`src/rtl/mem_stage.sv`:
```
// mem_stage: memory-access stage of the LC-3b pipeline.
//
// Consumes the EX/MEM register outputs, performs the data-cache access for
// loads, stores, byte accesses and LDI/STI (pointer fetch followed by the real
// access), stalls the upstream pipeline until the access completes, and
// loads the MEM/WB register.
//
// Ports:
//   clk, reset_n              clock and synchronous active-low reset
//   in_valid                  EX/MEM holds a live instruction
//   mem_read/write/byte/indirect  decoded memory-operation controls
//   mem_address               effective address
//   mem_aluresult             ALU result, also the store data
//   mem_npc/ir/cs/drid        fields passed through to MEM/WB
//   dmem_*                    data-cache request/response handshake
//   mem_stall                 freezes the upstream pipeline registers
//   wb_*                      MEM/WB register outputs
module mem_stage #(
    parameter int WORD_W = 16
) (
    input  logic              clk,
    input  logic              reset_n,
    input  logic              in_valid,
    input  logic              mem_read,
    input  logic              mem_write,
    input  logic              mem_byte,
    input  logic              mem_indirect,
    input  logic [WORD_W-1:0] mem_address,
    input  logic [WORD_W-1:0] mem_aluresult,
    input  logic [WORD_W-1:0] mem_npc,
    input  logic [WORD_W-1:0] mem_ir,
    input  logic [10:0]       mem_cs,
    input  logic [2:0]        mem_drid,
    output logic              dmem_read,
    output logic              dmem_write,
    output logic [WORD_W-1:0] dmem_address,
    output logic [WORD_W-1:0] dmem_wdata,
    output logic [1:0]        dmem_byte_enable,
    input  logic [WORD_W-1:0] dmem_rdata,
    input  logic              dmem_resp,
    output logic              mem_stall,
    output logic              wb_valid,
    output logic [WORD_W-1:0] wb_data,
    output logic [WORD_W-1:0] wb_npc,
    output logic [WORD_W-1:0] wb_ir,
    output logic [10:0]       wb_cs,
    output logic [2:0]        wb_drid
);

    typedef enum logic [1:0] {
        IDLE = 2'd0,
        PTR  = 2'd1,
        ACC  = 2'd2
    } state_t;

    state_t            state_q, state_d;
    logic [WORD_W-1:0] ptr_q, ptr_d;
    logic              wb_valid_q, wb_valid_d;
    logic [WORD_W-1:0] wb_data_q, wb_data_d;
    logic [WORD_W-1:0] wb_npc_q, wb_npc_d;
    logic [WORD_W-1:0] wb_ir_q, wb_ir_d;
    logic [10:0]       wb_cs_q, wb_cs_d;
    logic [2:0]        wb_drid_q, wb_drid_d;

    logic              mem_op;
    logic              is_store;
    logic [WORD_W-1:0] ea;
    logic [7:0]        rdata_byte;
    logic [WORD_W-1:0] byte_wdata;
    logic              load_wb;
    logic [WORD_W-1:0] load_value;

    assign mem_op   = mem_read | mem_write;
    // Read wins if the decoder ever sets both strobes.
    assign is_store = mem_write & ~mem_read;
    assign ea       = mem_indirect ? ptr_q : mem_address;

    // Byte stores replicate the low byte onto both lanes; the byte enable
    // selects the lane that is actually written.
    generate
        for (genvar gi = 0; gi < 2; gi++) begin : g_byte_lane
            assign byte_wdata[gi*8 +: 8] = mem_aluresult[7:0];
        end
    endgenerate

    assign rdata_byte = ea[0] ? dmem_rdata[15:8] : dmem_rdata[7:0];

    // Upstream advances on the same edge the final response arrives.
    assign mem_stall = in_valid & mem_op & ~((state_q == ACC) & dmem_resp);

    always_comb begin
        state_d          = state_q;
        ptr_d            = ptr_q;
        dmem_read        = 1'b0;
        dmem_write       = 1'b0;
        dmem_address     = '0;
        dmem_wdata       = '0;
        dmem_byte_enable = 2'b00;
        load_wb          = 1'b0;
        load_value       = mem_aluresult;

        case (state_q)
            IDLE: begin
                // No request is issued here; a late response is ignored.
                if (in_valid) begin
                    if (mem_op) begin
                        state_d = mem_indirect ? PTR : ACC;
                    end else begin
                        load_wb = 1'b1;
                    end
                end
            end
            PTR: begin
                dmem_read        = 1'b1;
                dmem_address     = {mem_address[WORD_W-1:1], 1'b0};
                dmem_byte_enable = 2'b11;
                if (dmem_resp) begin
                    ptr_d   = dmem_rdata;
                    state_d = ACC;
                end
            end
            ACC: begin
                dmem_read  = mem_read;
                dmem_write = is_store;
                if (mem_byte) begin
                    dmem_address     = ea;
                    dmem_byte_enable = ea[0] ? 2'b10 : 2'b01;
                    dmem_wdata       = byte_wdata;
                end else begin
                    dmem_address     = {ea[WORD_W-1:1], 1'b0};
                    dmem_byte_enable = 2'b11;
                    dmem_wdata       = mem_aluresult;
                end
                if (dmem_resp) begin
                    load_wb = 1'b1;
                    state_d = IDLE;
                    if (mem_read) begin
                        load_value = mem_byte ? {8'h00, rdata_byte} : dmem_rdata;
                    end
                end
            end
            default: state_d = IDLE;
        endcase

        // Any cycle that does not load MEM/WB injects a bubble.
        wb_valid_d = load_wb;
        wb_data_d  = load_wb ? load_value : wb_data_q;
        wb_npc_d   = load_wb ? mem_npc    : wb_npc_q;
        wb_ir_d    = load_wb ? mem_ir     : wb_ir_q;
        wb_cs_d    = load_wb ? mem_cs     : wb_cs_q;
        wb_drid_d  = load_wb ? mem_drid   : wb_drid_q;
    end

    always_ff @(posedge clk) begin
        if (!reset_n) begin
            state_q    <= IDLE;
            ptr_q      <= '0;
            wb_valid_q <= 1'b0;
            wb_data_q  <= '0;
            wb_npc_q   <= '0;
            wb_ir_q    <= '0;
            wb_cs_q    <= '0;
            wb_drid_q  <= '0;
        end else begin
            state_q    <= state_d;
            ptr_q      <= ptr_d;
            wb_valid_q <= wb_valid_d;
            wb_data_q  <= wb_data_d;
            wb_npc_q   <= wb_npc_d;
            wb_ir_q    <= wb_ir_d;
            wb_cs_q    <= wb_cs_d;
            wb_drid_q  <= wb_drid_d;
        end
    end

    assign wb_valid = wb_valid_q;
    assign wb_data  = wb_data_q;
    assign wb_npc   = wb_npc_q;
    assign wb_ir    = wb_ir_q;
    assign wb_cs    = wb_cs_q;
    assign wb_drid  = wb_drid_q;

endmodule
```
`config.mk`:
```
export PLATFORM = asap7
export DESIGN_NAME = mem_stage
export DESIGN_NICKNAME = d
export VERILOG_FILES = /design/src/rtl/mem_stage.sv
export SDC_FILE = /design/constraint.sdc
export NUM_CORES = 1
export LEC_CHECK = 0
export BUFFER_PORTS_ARGS = -buffer_cell BUFx2_ASAP7_75t_R
export CORE_AREA = 0.8 0.8 14.1 10.3
export CORNER = TC
export CTS_CLUSTER_DIAMETER = 20
export CTS_CLUSTER_SIZE = 10
export DETAILED_ROUTE_END_ITERATION = 6
export DIE_AREA = 0 0 14.9 11.1
export PLACE_DENSITY = 0.89
export SLEW_MARGIN = 5
export SYNTH_ARGS = -nofsm -noshare
export SYNTH_HDL_FRONTEND = slang
export SYNTH_SLANG_ARGS = --single-unit
```
`constraint.sdc`:
```
# times in ps, capacitances in fF
create_clock -name clk -period 380 [get_ports clk]
set_clock_uncertainty 10 [all_clocks]
set_input_delay 76 -clock clk [delete_from_list [all_inputs] [get_ports clk]]
set_output_delay 76 -clock clk [all_outputs]
set_load 1 [all_outputs]
```
# Word level (Yosys, flattened, before mapping)
# Index checks and enable logic that the tools add are counted.
# totals
ramBits,0
latchBits,0
rom_bits,0
ff_bits,81
memories,0
out_inout_bits,100
elab_cells,49
# classes
n_mux,25
n_mul,0
n_reduce_logical,3
n_div,0
n_shift,0
n_bitwise,7
order_cmp,0
n_addsub,0
n_eq_ne,6
# op_table
cell,n
two-way mux 16 bit,7
case mux 16 bit (2 select lines),1
two-way mux 2 bit,7
two-way mux 8 bit,1
inequality test 2 bit (second input constant),4
case mux 2 bit (3 select lines),1
two-way mux 1 bit,5
bitwise AND 1 bit,4
case mux 1 bit (2 select lines),2
case mux 2 bit (2 select lines),1
AND reduction 4 bit,1
equality test 2 x 1 -> 1 bit (second input constant),1
equality test 2 bit (second input constant),1
logical NOT 2 bit,1
NOT 1 bit,2
AND reduction 2 bit,1
bitwise OR 1 bit,1

# Longest topological paths before layout
# Gate-level depths: netlist (run 1).
# logic_depth
depth_word,6
depth_mapped,7
mapped_depth_nobuf,5

# Least setup slack after synthesis (run 1)
# No wires, ideal clock.
# synth_timing
path_kind,reg-to-output
startpoint,register state_q[1]
endpoint,output dmem_address[10]
t_required_ps,294.0
path_stages_with_launch,7
t_arrival_ps,223.5
n_path_buf,2
slack_ps,70.5
path_cell_list,DFFHQNx1 > INVx1 > BUFx3 > AND2x2 > AO21x1 > BUFx3 > AO32x1
# synth_between
elab_chain_cells,2
elab_cells_between_ends,3
cone_classes,eq/ne: 2; mux: 1
# synth_lines
element,line_no,rtl
"start, declared",56,"state_t state_q, state_d;"
"start signal, assigned",165,state_q <= state_d;
equality test 2 bit or equality test 2 x 1 -> 1 bit (tied branches),102,case (state_q)
case mux 16 bit (2 select lines) *,102,
"end, declared",36,"output logic [WORD_W-1:0] dmem_address,"
# Every way passes the cells marked *; elsewhere a longest branch is shown, timed or not.

# Worst setup path after layout (run 1)
# layout_timing
startpoint,register state_q[1]
endpoint,output dmem_address[7]
# Same word-level chain as after synthesis.

==> out/results.txt, run 1 <==
The leakage power came out at 73.79 nW. Setup repair after global routing left no endpoint under its margin. At the pin with the least slew margin, the transition time is 143.2 ps. The logs give 2.676 mV for the worst IR drop on VDD and 28.34 sq um for the multi-input combinational cell area.

For the initial cell density of the core, the log shows 0.4713. TritonCTS built the clock tree. The worst reg2reg path depth came out at 6. The kind of critical path was reg -> out. The final cell count without fillers came out at 741. For this design, the sink count on the clock tree is 81.

The die covers 165.4 sq um. Placeable core area: 125.5 sq um. The detailed-placement wirelength estimate was 1144 um.

The clock reaches the later pin of the worst-skew pair after 64 ps. Hold is met by 31.85 ps. The tools report the max capacitance violation total as 0. For the overall routing resource usage, the log shows 0.1070.

Based on the critical path, the design can be clocked at up to 2703 MHz. The count of pins over their slew limit was 0; the power density of the placed cells was 8105 mW/mm^2. The violation count after the first detailed-routing iteration was 218. At the worst endpoint, the required time is 294 ps. Leaving out fill and tap cells, the most frequent cell in the layout is BUFx2. The run gives 0 as the count of hold buffers inserted by post-cts repair.

The wire length per cell after detailed routing works out to 2.013 um. The pin count of the biggest net entering global routing was 41. For the worst setup path, the data arrival time is 284 ps. The final count of negative-setup-slack endpoints is 0. The remaining max-slew budget at the tightest pin was 0.5524. The first detailed-routing pass ran for 4 iterations. Counting the buffers created by CTS gives 9. The number of top-level pins was 202.

The tools report the storage element area as 23.63 sq um. The tree is rooted in a BUFx4. Input and output buffers added on the ports amount to 201. The run gives 0.2440 as the M2 routing resource usage after global routing.

Synthesized instance count: 479. The M4 usage came out at 0.05128. The maximum level of the CTS H-tree was 3. The mean cell area of the mapped netlist works out to 0.1235 sq um. The run gives 0 as the remaining antenna violation count after routing. The run gives 0 as the count of final hold-check violations.

The number of cells in the design after placement is 720, and the total negative slack for setup checks is 0 ps. In this run the deepest clock path goes through 2 buffers. Via count of the first global-routing pass: 4,967.

Wires add up to 1492 um. For the sequential area share after synthesis, the log shows 0.3992. Summing every instance area after synthesis gives 59.17 sq um.

The repair_antennas step left the layout with diodes totalling 0. The number of nets handed over by synthesis was 581. The end point of the critical path is dmem_address[7]. The die boundary width works out to 14.90 um. The most heavily used metal layer in global routing is M2. The clock-pin slew reported for the worst setup and hold paths after clock tree synthesis was 29 ps. The net count of the finished layout is 768. The area growth from synthesis to layout is 28.71%.

The run finished with clean final reports. The worst register-to-register path ends at wb_npc[8]. The top cell types in the final layout, fill and taps aside, are 201 x BUFx2, 84 x INVx1, 80 x OA211x2, 80 x DFFHQNx1, 46 x OR2x2. The vertical die dimension is 11.10 um.

The tools report the count of standard-cell rows as 35. The total DRC errors in the routed layout is 0, and the number of inserted filler cells in the final layout is 628. For the wire length of the first global-routing pass, the log shows 2310 um. The run gives 85 ps as the setup slack of the most critical reg-to-reg path. The path class of the lowest-slack min-delay path is in -> reg. The critical path starts at state_q[1].

The remaining global-route overflow is 0. The worst setup path is launched from a flip-flop. The final period utilization was 0.9737; the last weighted congestion value of the routability-driven placer was 0.5758.

The start of the worst register-to-register path is state_q[1]. After synthesis the netlist holds a flip-flop and latch count of 81. The run gives 0.1879 as the M3 usage in global routing.

The worst setup path is captured at a primary output. The run gives 5,159 as the via count of the routed design. After synthesis, the netlist uses 24 different library cells. After detailed routing, the number of vias per cell comes to 6.962. The share of cells above drive strength 1 is 0.5991. Of all nets on the critical path, the largest fanout is 8. The warning count from the yosys run was 1; the clock period minus worst slack was 370.0 ps.
## worst min path at each step
stage                          start         end  slack, ps  cells after the start
after detailed placement  wb_data[1]  wb_data[1]         58                      2
final                      dmem_resp  state_q[0]         32                      3
after global placement    wb_data[1]  wb_data[1]         58                      2
after global routing       dmem_resp  state_q[0]         29                      3
after floorplan           wb_data[0]  wb_data[0]         56                      2
after CTS                  dmem_resp  state_q[0]         29                      3
## Yosys cell counts (all sizes together)
cell type / number / share of area
AO211: 8 / 0.032
AO21: 20 / 0.030
NAND2: 33 / 0.049
AND3: 20 / 0.030
BUF: 40 / 0.060
AND4: 10 / 0.019
AND2: 21 / 0.031
OAI22: 1 / 0.0025
OR3: 10 / 0.015
OR2: 46 / 0.068
OA21: 2 / 0.0034
AOI21: 1 / 0.0020
NOR2: 1 / 0.0015
OR4: 1 / 0.0017
INV: 86 / 0.064
AO32: 15 / 0.030
OA211: 80 / 0.16
OAI21: 3 / 0.0059
DFFHQN: 81 / 0.40
## cell families after synthesis
group,Yosys count,share of synthesized area
AOI/OAI and AO/OA,130,0.2622
and+or+nand+nor,142,0.2149
buffers and inverters,126,0.1237
DFF,81,0.3992
## timing repair
item,in CTS,in global routing
setup buffers,4,0
cloned,0,1
pin swaps,0,0
gates resized for setup,4,3
setup endpoints to repair,29,16
## metal layers
| metal | routed length, um | part of all wire |
|---|---|---|
| M4 | 231 | 0.15 |
| M6 | 0 | 0 |
| M2 | 544 | 0.36 |
| M3 | 619 | 0.41 |
| M7 | 0 | 0 |
| M5 | 96 | 0.064 |
## registers in the layout (all words and copies together), names as in the netlist
| signal | cells |
|---|---|
| ptr_q | 16 |
| wb_cs | 11 |
| wb_data | 16 |
| wb_npc | 16 |
| state_q | 2 |
| wb_valid | 1 |
| wb_drid | 3 |
| wb_ir | 16 |
## final cells by class
type                       count  share of cell area
multi-input combinational    273              0.3722
clock buffer                  11             0.01742
clock inverter                 5             0.01244
inverter                      86             0.04997
tap                           70             0.02680
timing repair buffer         215              0.2108
sequential                    81              0.3104
## per-stage QoR
| step | cell area, sq um | setup slack, ps | util | total power, mW |
|---|---|---|---|---|
| floorplan | 59.17 | 70.50 | - | 0.4005 |
| global placement | 73.31 | 34.78 | 0.5840 | 0.4507 |
| detailed placement | 73.31 | 22.93 | 0.5840 | 0.4530 |
| CTS | 76.01 | 7.092 | 0.6055 | 0.6176 |
| global route | 76.15 | 0.8906 | 0.6066 | 0.6352 |
| finish | 76.15 | 10.01 | 0.6066 | 0.6172 |
## where the power goes
| part | leakage [nW] | total (mW) | internal (mW) | switching (mW) |
|---|---|---|---|---|
| sequential | 18.1 | 0.292 | 0.283 | 0.00906 |
| clock | 2.34 | 0.172 | 0.0736 | 0.0983 |
| combinational | 53.3 | 0.154 | 0.0833 | 0.0703 |
| total | 73.8 | 0.617 | 0.439 | 0.178 |
## critical path, cell delays in order, from the launching register on
cell,delay [ps]
DFFHQNx1,66
BUFx3,30
AND2x2,28
AO21x2,37
AO32x1,36
BUFx2,21
Note: power is estimated with default switching activity, not from simulation.
==> inputs of run 2 (changes only) <==
--- a/config.mk
+++ b/config.mk
@@ -6,13 +6,16 @@
 export NUM_CORES = 1
 export LEC_CHECK = 0
 export BUFFER_PORTS_ARGS = -buffer_cell BUFx2_ASAP7_75t_R
-export CORE_AREA = 0.8 0.8 14.1 10.3
+export CELL_PAD_IN_SITES_DETAIL_PLACEMENT = 1
+export CELL_PAD_IN_SITES_GLOBAL_PLACEMENT = 1
+export CORE_AREA = 0.8 0.8 16.1 11.7
 export CORNER = TC
 export CTS_CLUSTER_DIAMETER = 20
 export CTS_CLUSTER_SIZE = 10
 export DETAILED_ROUTE_END_ITERATION = 6
-export DIE_AREA = 0 0 14.9 11.1
-export PLACE_DENSITY = 0.89
+export DIE_AREA = 0 0 16.9 12.5
+export PLACE_DENSITY = 0.9
+export SETUP_SLACK_MARGIN = 15.0
 export SLEW_MARGIN = 5
 export SYNTH_ARGS = -nofsm -noshare
 export SYNTH_HDL_FRONTEND = slang
==> run 2 against run 1 <==
Non-clock buffer count is 1 higher; die area grew 28%; clock-buffer cell count grew 3; sequential power about the same; setup slack better by 16 ps; power grew 9.4%; cell area increased by 1.2%; global-route usage is 1.0 points lower; critical path type unchanged; critical endpoint is now dmem_address[5]; highest routed layer unchanged.
==> out/results.txt, run 2 (synthesized netlist as in run 1, its figures left out) <==
Clock-pin slew reported for the worst setup and hold paths after clock tree synthesis: 26 ps (was 29 ps). The type of destination of the critical path is a primary output (unchanged). The area growth from synthesis to layout was 30.29% (was 28.71%). The tools report the count of final hold-check violations as 0 (unchanged). Max capacitance violation total: 0 (unchanged). The wire length per cell after detailed routing works out to 2.247 um (was 2.013 um). The die boundary width was 16.90 um (was 14.90 um).

Clock latency at the later pin of the worst-skew pair: 64 ps (about the same). The run gives 211.3 sq um (was 165.4 sq um) as the full die area. The actual transition at the worst max-transition pin works out to 132.4 ps (was 143.2 ps).

The number of vias per cell came out at 6.969 (was 6.962). Hold path startpoint: dmem_resp (unchanged). For the remaining antenna violation count after routing, the log shows 0 (unchanged). Root buffer cell: BUFx4 (unchanged). Leading cell type in the layout, fill and taps excluded: BUFx2 (unchanged).

Relative contribution of the clock network to total power: 0.337 (was 0.279). Post-layout instance area: 77.08 sq um (was 76.15 sq um). The maximum single-stage delay on the critical path was 58 ps (was 66 ps). The critical path startpoint category was a flip-flop (unchanged). Most used cells in the layout excluding fill and tap cells: 201 x BUFx2, 84 x INVx1, 81 x DFFHQNx1 (was 201 x BUFx2, 84 x INVx1, 80 x OA211x2, 80 x DFFHQNx1, 46 x OR2x2). The logs give 0 (unchanged) for the remaining global-route overflow and 0 (unchanged) for the final count of negative-setup-slack endpoints. The end point of the critical path is dmem_address[5] (was dmem_address[7]). The tools report the cell internal power dissipation as 500.1 uW (was 439.4 uW). Setup repair after global routing left no endpoint under its margin. The logs give 202 (unchanged) for the number of top-level pins and 165.0 sq um (was 125.5 sq um) for the placeable core area. Final period utilization: 0.9326 (was 0.9737). The tools report the start of the worst register-to-register path as state_q[1] (unchanged). The maximum fanout encountered on the critical timing path is 7 (was 8). The wire length of the first global-routing pass was 2591 um (was 2310 um); the total wire length after detailed routing was 1690 um (was 1492 um). The vertical die dimension is 12.50 um (was 11.10 um).

For the overall routing resource usage, the log shows 0.09664 (was 0.1070). The number of buffers added on ports was 201 (unchanged); the total power draw was 675.5 uW (was 617.2 uW). The count of pins over their slew limit is 0 (unchanged), and the switching share of power is 0.2596 (was 0.2879). The CTS buffer count was 9 (unchanged); the worst reg2reg path depth was 8 (was 6). The power spent charging and discharging nets was 175.4 uW (was 177.7 uW); the clock period minus worst slack was 354.4 ps (was 370.0 ps). The run gives 0.5862 (was 0.5524) as the remaining max-slew budget at the tightest pin.

For the detailed-placement wirelength estimate, the log shows 1312 um (was 1144 um). For the number of antenna diodes, the log shows 0 (unchanged). The slowest cell on the critical path was DFFHQNx1 (unchanged).

The violation count after the first detailed-routing iteration was 102 (was 218). The tools report the total negative slack for setup checks as 0 ps (unchanged). Via count of the routed design: 5,241 (was 5,159). Number of nets at the end of the flow: 769 (was 768). Path class of the lowest-slack min-delay path: in -> reg (unchanged). The run gives 40 (was 41) as the pin count of the biggest net entering global routing. The cell area after placement came out at 73.54 sq um (was 73.31 sq um).

The reg-to-reg critical path endpoint was wb_data[5] (was wb_npc[8]). The leakage power came out at 75.18 nW (was 73.79 nW). The proportion of power drawn by flip-flops and latches is 0.431 (was 0.472). The flow ran to the end, and the final reports show no timing, DRC or antenna violations.

The last weighted congestion value of the routability-driven placer was 0.5534 (was 0.5758); the highest clock rate was 2822 MHz (was 2703 MHz). The logs give 5,158 (was 4,967) for the via count of the first global-routing pass and 65 ps (was 85 ps) for the setup slack of the most critical reg-to-reg path. Launching element of the worst setup path: state_q[1] (unchanged).

The share of cells above drive strength 1 works out to 0.5967 (was 0.5991). The logs give 81 (unchanged) for the number of sinks driven by the clock tree and 3.404 mV (was 2.676 mV) for the worst IR drop on VDD. The count of hold buffers inserted by post-cts repair was 0 (unchanged); the total DRC errors in the routed layout was 0 (unchanged). The run gives 0.3585 (was 0.4713) as the initial cell density of the core. Critical Path, Cell by Cell: BUFx3 > AND2x2 > AO21x1 > AO32x1 > BUFx2 (was BUFx3 > AND2x2 > AO21x2 > AO32x1 > BUFx2).

For the endpoint required time on the critical path, the log shows 294 ps (about the same). TritonCTS built the clock tree. The maximum number of buffers from clock root to sink is 2 (unchanged). Combinational share of power: 0.232 (was 0.249). The kind of critical path was reg -> out (unchanged). The maximum level of the CTS H-tree is 3 (unchanged), and the data arrival at the endpoint of the critical path is 268 ps (was 284 ps). The number of iterations in the first detailed-routing pass is 2 (was 4), and the power density of the placed cells is 8763 mW/mm^2 (was 8105 mW/mm^2). The run gives 40 (was 35) as the count of standard-cell rows.
run 2: cell count changes in the layout (fill, tap and decap cells not counted), moves of 2 or more:
cell    previous run  this run
BUFx4f             0         2
BUFx10             2         0
BUFx3             11        13
INVx5              2         0
BUFx24             0         3
run 2: metrics by stage:
step	worst slack, ps	utilization	hold slack, ps	instances
after global placement	33.19	0.4456	58.12	730
after CTS	16.23	0.4656	30.68	750
final	25.60	0.4670	33.16	752
after detailed placement	20.73	0.4456	57.85	730
after global routing	14.30	0.4670	28.29	752
after floorplan	70.50	-	55.85	479
run 2: cell type report:
cell class,count,area [sq um]
well taps,80,2.333
clock inverters,2,0.3937
inverters,86,3.805
flip-flops and latches,81,23.62
multi-input cells,273,28.39
repair buffers,216,16.08
clock buffers,14,2.464
fillers,1150,87.96
run 2: power by group through the flow:
stage | Clock [mW] | Sequential [mW] | Combinational (mW)
finish | 0.227 | 0.291 | 0.157
global route | 0.237 | 0.293 | 0.165
CTS | 0.229 | 0.292 | 0.156
detailed placement | 0 | 0.303 | 0.153
global placement | 0 | 0.302 | 0.150
floorplan | 0 | 0.301 | 0.0991
run 2: routing by layer:
| metal | global-route usage | up-vias | wire [um] |
|---|---|---|---|
| M7 | 0 | - | 0 |
| M6 | 0 | 0 | 0 |
| M5 | 0.03484 | 0 | 102 |
| M4 | 0.04409 | 118 | 217 |
| M3 | 0.1725 | 391 | 715 |
| M2 | 0.2246 | 2739 | 654 |
| M1 | - | 1993 | - |
run 2: how the worst min path moves through the flow:
stage | end | slack [ps] | cells past startpoint
2_1_floorplan | wb_data[0] | 56 | 2
3_3_place_gp | wb_data[0] | 58 | 2
3_5_place_dp | wb_data[1] | 58 | 2
4_1_cts | state_q[0] | 31 | 3
5_1_grt | state_q[0] | 28 | 3
6_report | state_q[0] | 33 | 3
run 2: what timing repair did:
item,in CTS,in global routing
endpoints found under the setup margin,29,15
pin swaps,0,1
setup buffers,3,2
gates resized for setup,5,1
cloned,1,0
endpoints found under the hold margin,0,0
run 2: worst max-delay path: cells and delay by family, from the launching register on:
family | cells | cell delay, ps
and+or+nand+nor | 1 | 27
AOI/OAI and AO/OA | 2 | 75
DFF | 1 | 58
buffers and inverters | 2 | 44
==> inputs of run 3 (changes only) <==
--- a/config.mk
+++ b/config.mk
@@ -14,6 +14,7 @@
 export CTS_CLUSTER_SIZE = 10
 export DETAILED_ROUTE_END_ITERATION = 6
 export DIE_AREA = 0 0 16.9 12.5
+export MAX_ROUTING_LAYER = M5
 export PLACE_DENSITY = 0.9
 export SETUP_SLACK_MARGIN = 15.0
 export SLEW_MARGIN = 5
==> run 3 against run 2 <==
Register-to-register slack is essentially flat; sequential cell count is the same; setup slack lost 1.0 ps; power grew 0.49%; fmax shrank 0.28%; cell area is essentially flat; combinational power is essentially flat; first-iteration DRC count grew 6.9%; die area is the same; utilization is essentially flat; clock-buffer cell count is the same; critical path type unchanged; largest cell class unchanged; highest routed layer unchanged.
==> out/results.txt, run 3 (synthesized netlist as in run 1, its figures left out) <==
Relative contribution of the clock network to total power: 0.340 (was 0.337). The total wire length after detailed routing was 1665 um (was 1690 um). The flow ran to the end, and the final reports show no timing, DRC or antenna violations.

The total DRC errors in the routed layout came out at 0 (unchanged). For the final standard cell utilization of the core, the log shows 0.4672 (was 0.4670). For the placeable core area, the log shows 165.0 sq um (unchanged). The leakage power was 75.27 nW (was 75.18 nW).

The worst reg2reg path depth was 8 (unchanged). The tools report the hold path startpoint as dmem_resp (unchanged). The data arrival at the endpoint of the critical path is 269 ps (was 268 ps).

The remaining max-slew budget at the tightest pin is 0.5769 (was 0.5862), and the pin count of the biggest net entering global routing is 40 (unchanged). Start of the worst register-to-register path: state_q[1] (unchanged). Critical Path, Cell by Cell: BUFx3 > INVx3 > AND2x4 > BUFx6f > OA211x2 > BUFx2 (was BUFx3 > AND2x2 > AO21x1 > AO32x1 > BUFx2).

The number of inserted filler cells in the final layout was 1,162 (was 1,150); the worst IR drop on VDD was 2.974 mV (was 3.404 mV). Number of sinks driven by the clock tree: 81 (unchanged). Root buffer cell: BUFx4 (unchanged). The number of vias per cell was 6.828 (was 6.969). The tools report the number of top-level pins as 202 (unchanged). Number of stages on the worst hold path: 3 (unchanged). Slowest cell on the critical path: DFFHQNx1 (unchanged).

The count of final hold-check violations was 0 (unchanged). The proportion of power drawn by flip-flops and latches was 0.429 (was 0.431); the clock period minus worst slack was 355.4 ps (was 354.4 ps). The path class of the lowest-slack min-delay path is in -> reg (unchanged). The launching element of the worst setup path was state_q[1] (unchanged). The final period utilization was 0.9353 (was 0.9326); the count of pins over their slew limit was 0 (unchanged). The maximum fanout encountered on the critical timing path works out to 29 (was 7).

Full die area: 211.3 sq um (unchanged). For the number of nets at the end of the flow, the log shows 768 (was 769). The number of iterations in the first detailed-routing pass was 3 (was 2). The reg-to-reg critical path endpoint is wb_data[4] (was wb_data[5]). The storage element area is 23.62 sq um (unchanged). Setup repair after global routing left no endpoint under its margin.

The initial cell density of the core is 0.3585 (unchanged). The total negative slack for setup checks is 0 ps (unchanged), and the setup slack of the most critical reg-to-reg path is 65 ps (about the same). The switching share of power is 0.2573 (was 0.2596), and the maximum single-stage delay on the critical path is 59 ps (was 58 ps). The total routed wire length on the M2 layer is 668 um (was 654 um).

The kind of critical path was reg -> out (unchanged). The number of antenna diodes was 0 (unchanged); the endpoint required time on the critical path was 294 ps (about the same). Power density of the placed cells: 8803 mW/mm^2 (was 8763 mW/mm^2).

Worst hold path endpoint: state_q[0] (unchanged). For the combinational share of power, the log shows 0.230 (was 0.232). The logs give 64 ps (about the same) for the clock latency at the later pin of the worst-skew pair and 0 (unchanged) for the count of hold buffers inserted by post-cts repair.

The share of cells above drive strength 1 came out at 0.5976 (was 0.5967). The die boundary width was 16.90 um (unchanged). The power spent charging and discharging nets was 174.7 uW (was 175.4 uW); the M3 wirelength from detailed routing was 674 um (was 715 um). The actual transition at the worst max-transition pin is 135.4 ps (was 132.4 ps), and the violation count after the first detailed-routing iteration is 109 (was 102).

The last weighted congestion value of the routability-driven placer was 0.5988 (was 0.5534). For the max capacitance violation total, the log shows 0 (unchanged). The type of destination of the critical path was a primary output (unchanged). Most used cells in the layout excluding fill and tap cells: 202 x BUFx2, 84 x INVx1, 81 x DFFHQNx1 (was 201 x BUFx2, 84 x INVx1, 81 x DFFHQNx1). The maximum number of buffers from clock root to sink is 2 (unchanged). TritonCTS built the clock tree.

Critical path startpoint category: a flip-flop (unchanged). Overall routing resource usage: 0.1238 (was 0.09664). Leading cell type in the layout, fill and taps excluded: BUFx2 (unchanged). The detailed-placement wirelength estimate is 1285 um (was 1312 um), and the cell internal power dissipation is 504.1 uW (was 500.1 uW).

The run gives 5,128 (was 5,241) as the via count of the routed design. For the via count of the first global-routing pass, the log shows 5,095 (was 5,158). The area growth from synthesis to layout was 30.33% (was 30.29%); the number of buffers added on ports was 201 (unchanged).

The clock-pin slew reported for the worst setup and hold paths after clock tree synthesis was 26 ps (about the same); the total power draw was 678.8 uW (was 675.5 uW). The highest clock rate was 2814 MHz (was 2822 MHz). The run gives 9 (unchanged) as the CTS buffer count.

The vertical die dimension is 12.50 um (unchanged), and the final count of negative-setup-slack endpoints is 0 (unchanged). The wire length of the first global-routing pass was 2541 um (was 2591 um); the wire length per cell after detailed routing was 2.217 um (was 2.247 um). The run gives 0 (unchanged) as the remaining global-route overflow. The remaining antenna violation count after routing was 0 (unchanged); the multi-input combinational cell area was 28.46 sq um (was 28.39 sq um).

The M4 routed wirelength came out at 219 um (was 217 um). The maximum level of the CTS H-tree was 3 (unchanged); the count of standard-cell rows was 40 (unchanged).
run 3: per-layer routing:
| metal | up-vias | global-route usage | part of all wire |
|---|---|---|---|
| M1 | 1991 | - | - |
| M2 | 2638 | 0.2240 | 0.40 |
| M3 | 386 | 0.1679 | 0.40 |
| M4 | 113 | 0.04334 | 0.13 |
| M5 | 0 | 0.03284 | 0.062 |
| M6 | 0 | - | 0 |
| M7 | - | - | 0 |
run 3: layout make-up:
cell class / instances / area share
Multi-Input combinational cell: 273 / 0.3691
Sequential cell: 81 / 0.3063
Timing Repair Buffer: 215 / 0.2074
Inverter: 86 / 0.04935
Clock buffer: 14 / 0.03252
Tap cell: 80 / 0.03025
Clock inverter: 2 / 0.005105
run 3: repair_timing:
action / in CTS / in global routing
pin swaps: 0 / 2
setup buffers: 3 / 1
cloned: 1 / 0
endpoints found under the setup margin: 29 / 15
gates resized for setup: 7 / 2
run 3: stage by stage:
stage	setup WS (ps)	instance area (sq um)	std cells	hold slack (ps)
final	24.59	77.11	751	32.95
after global routing	14.18	77.11	751	28.86
after CTS	15.88	76.91	750	30.60
after detailed placement	20.40	73.54	730	57.51
after global placement	33.17	73.54	730	58.13
after floorplan	70.50	59.17	479	55.85
run 3: critical path: cells and delay by family, from the launching register on:
family	cells	cell delay, ps
compound gates	1	45
buf+inv	4	78
flops	1	59
simple gates	1	21
run 3: how the worst max path moves through the flow:
stage	end	slack, ps	depth (start not counted)
floorplan	dmem_address[10]	70	6
global placement	dmem_address[8]	33	5
detailed placement	dmem_address[15]	20	5
CTS	dmem_address[15]	16	5
global route	dmem_address[0]	14	6
finish	dmem_address[0]	25	6
run 3: power by group through the flow:
stage / clock [mW] / combinational [mW] / sequential [mW]
after global placement: 0 / 0.150 / 0.302
after floorplan: 0 / 0.0991 / 0.301
after global routing: 0.241 / 0.165 / 0.292
final: 0.231 / 0.156 / 0.291
after CTS: 0.234 / 0.156 / 0.292
after detailed placement: 0 / 0.152 / 0.303
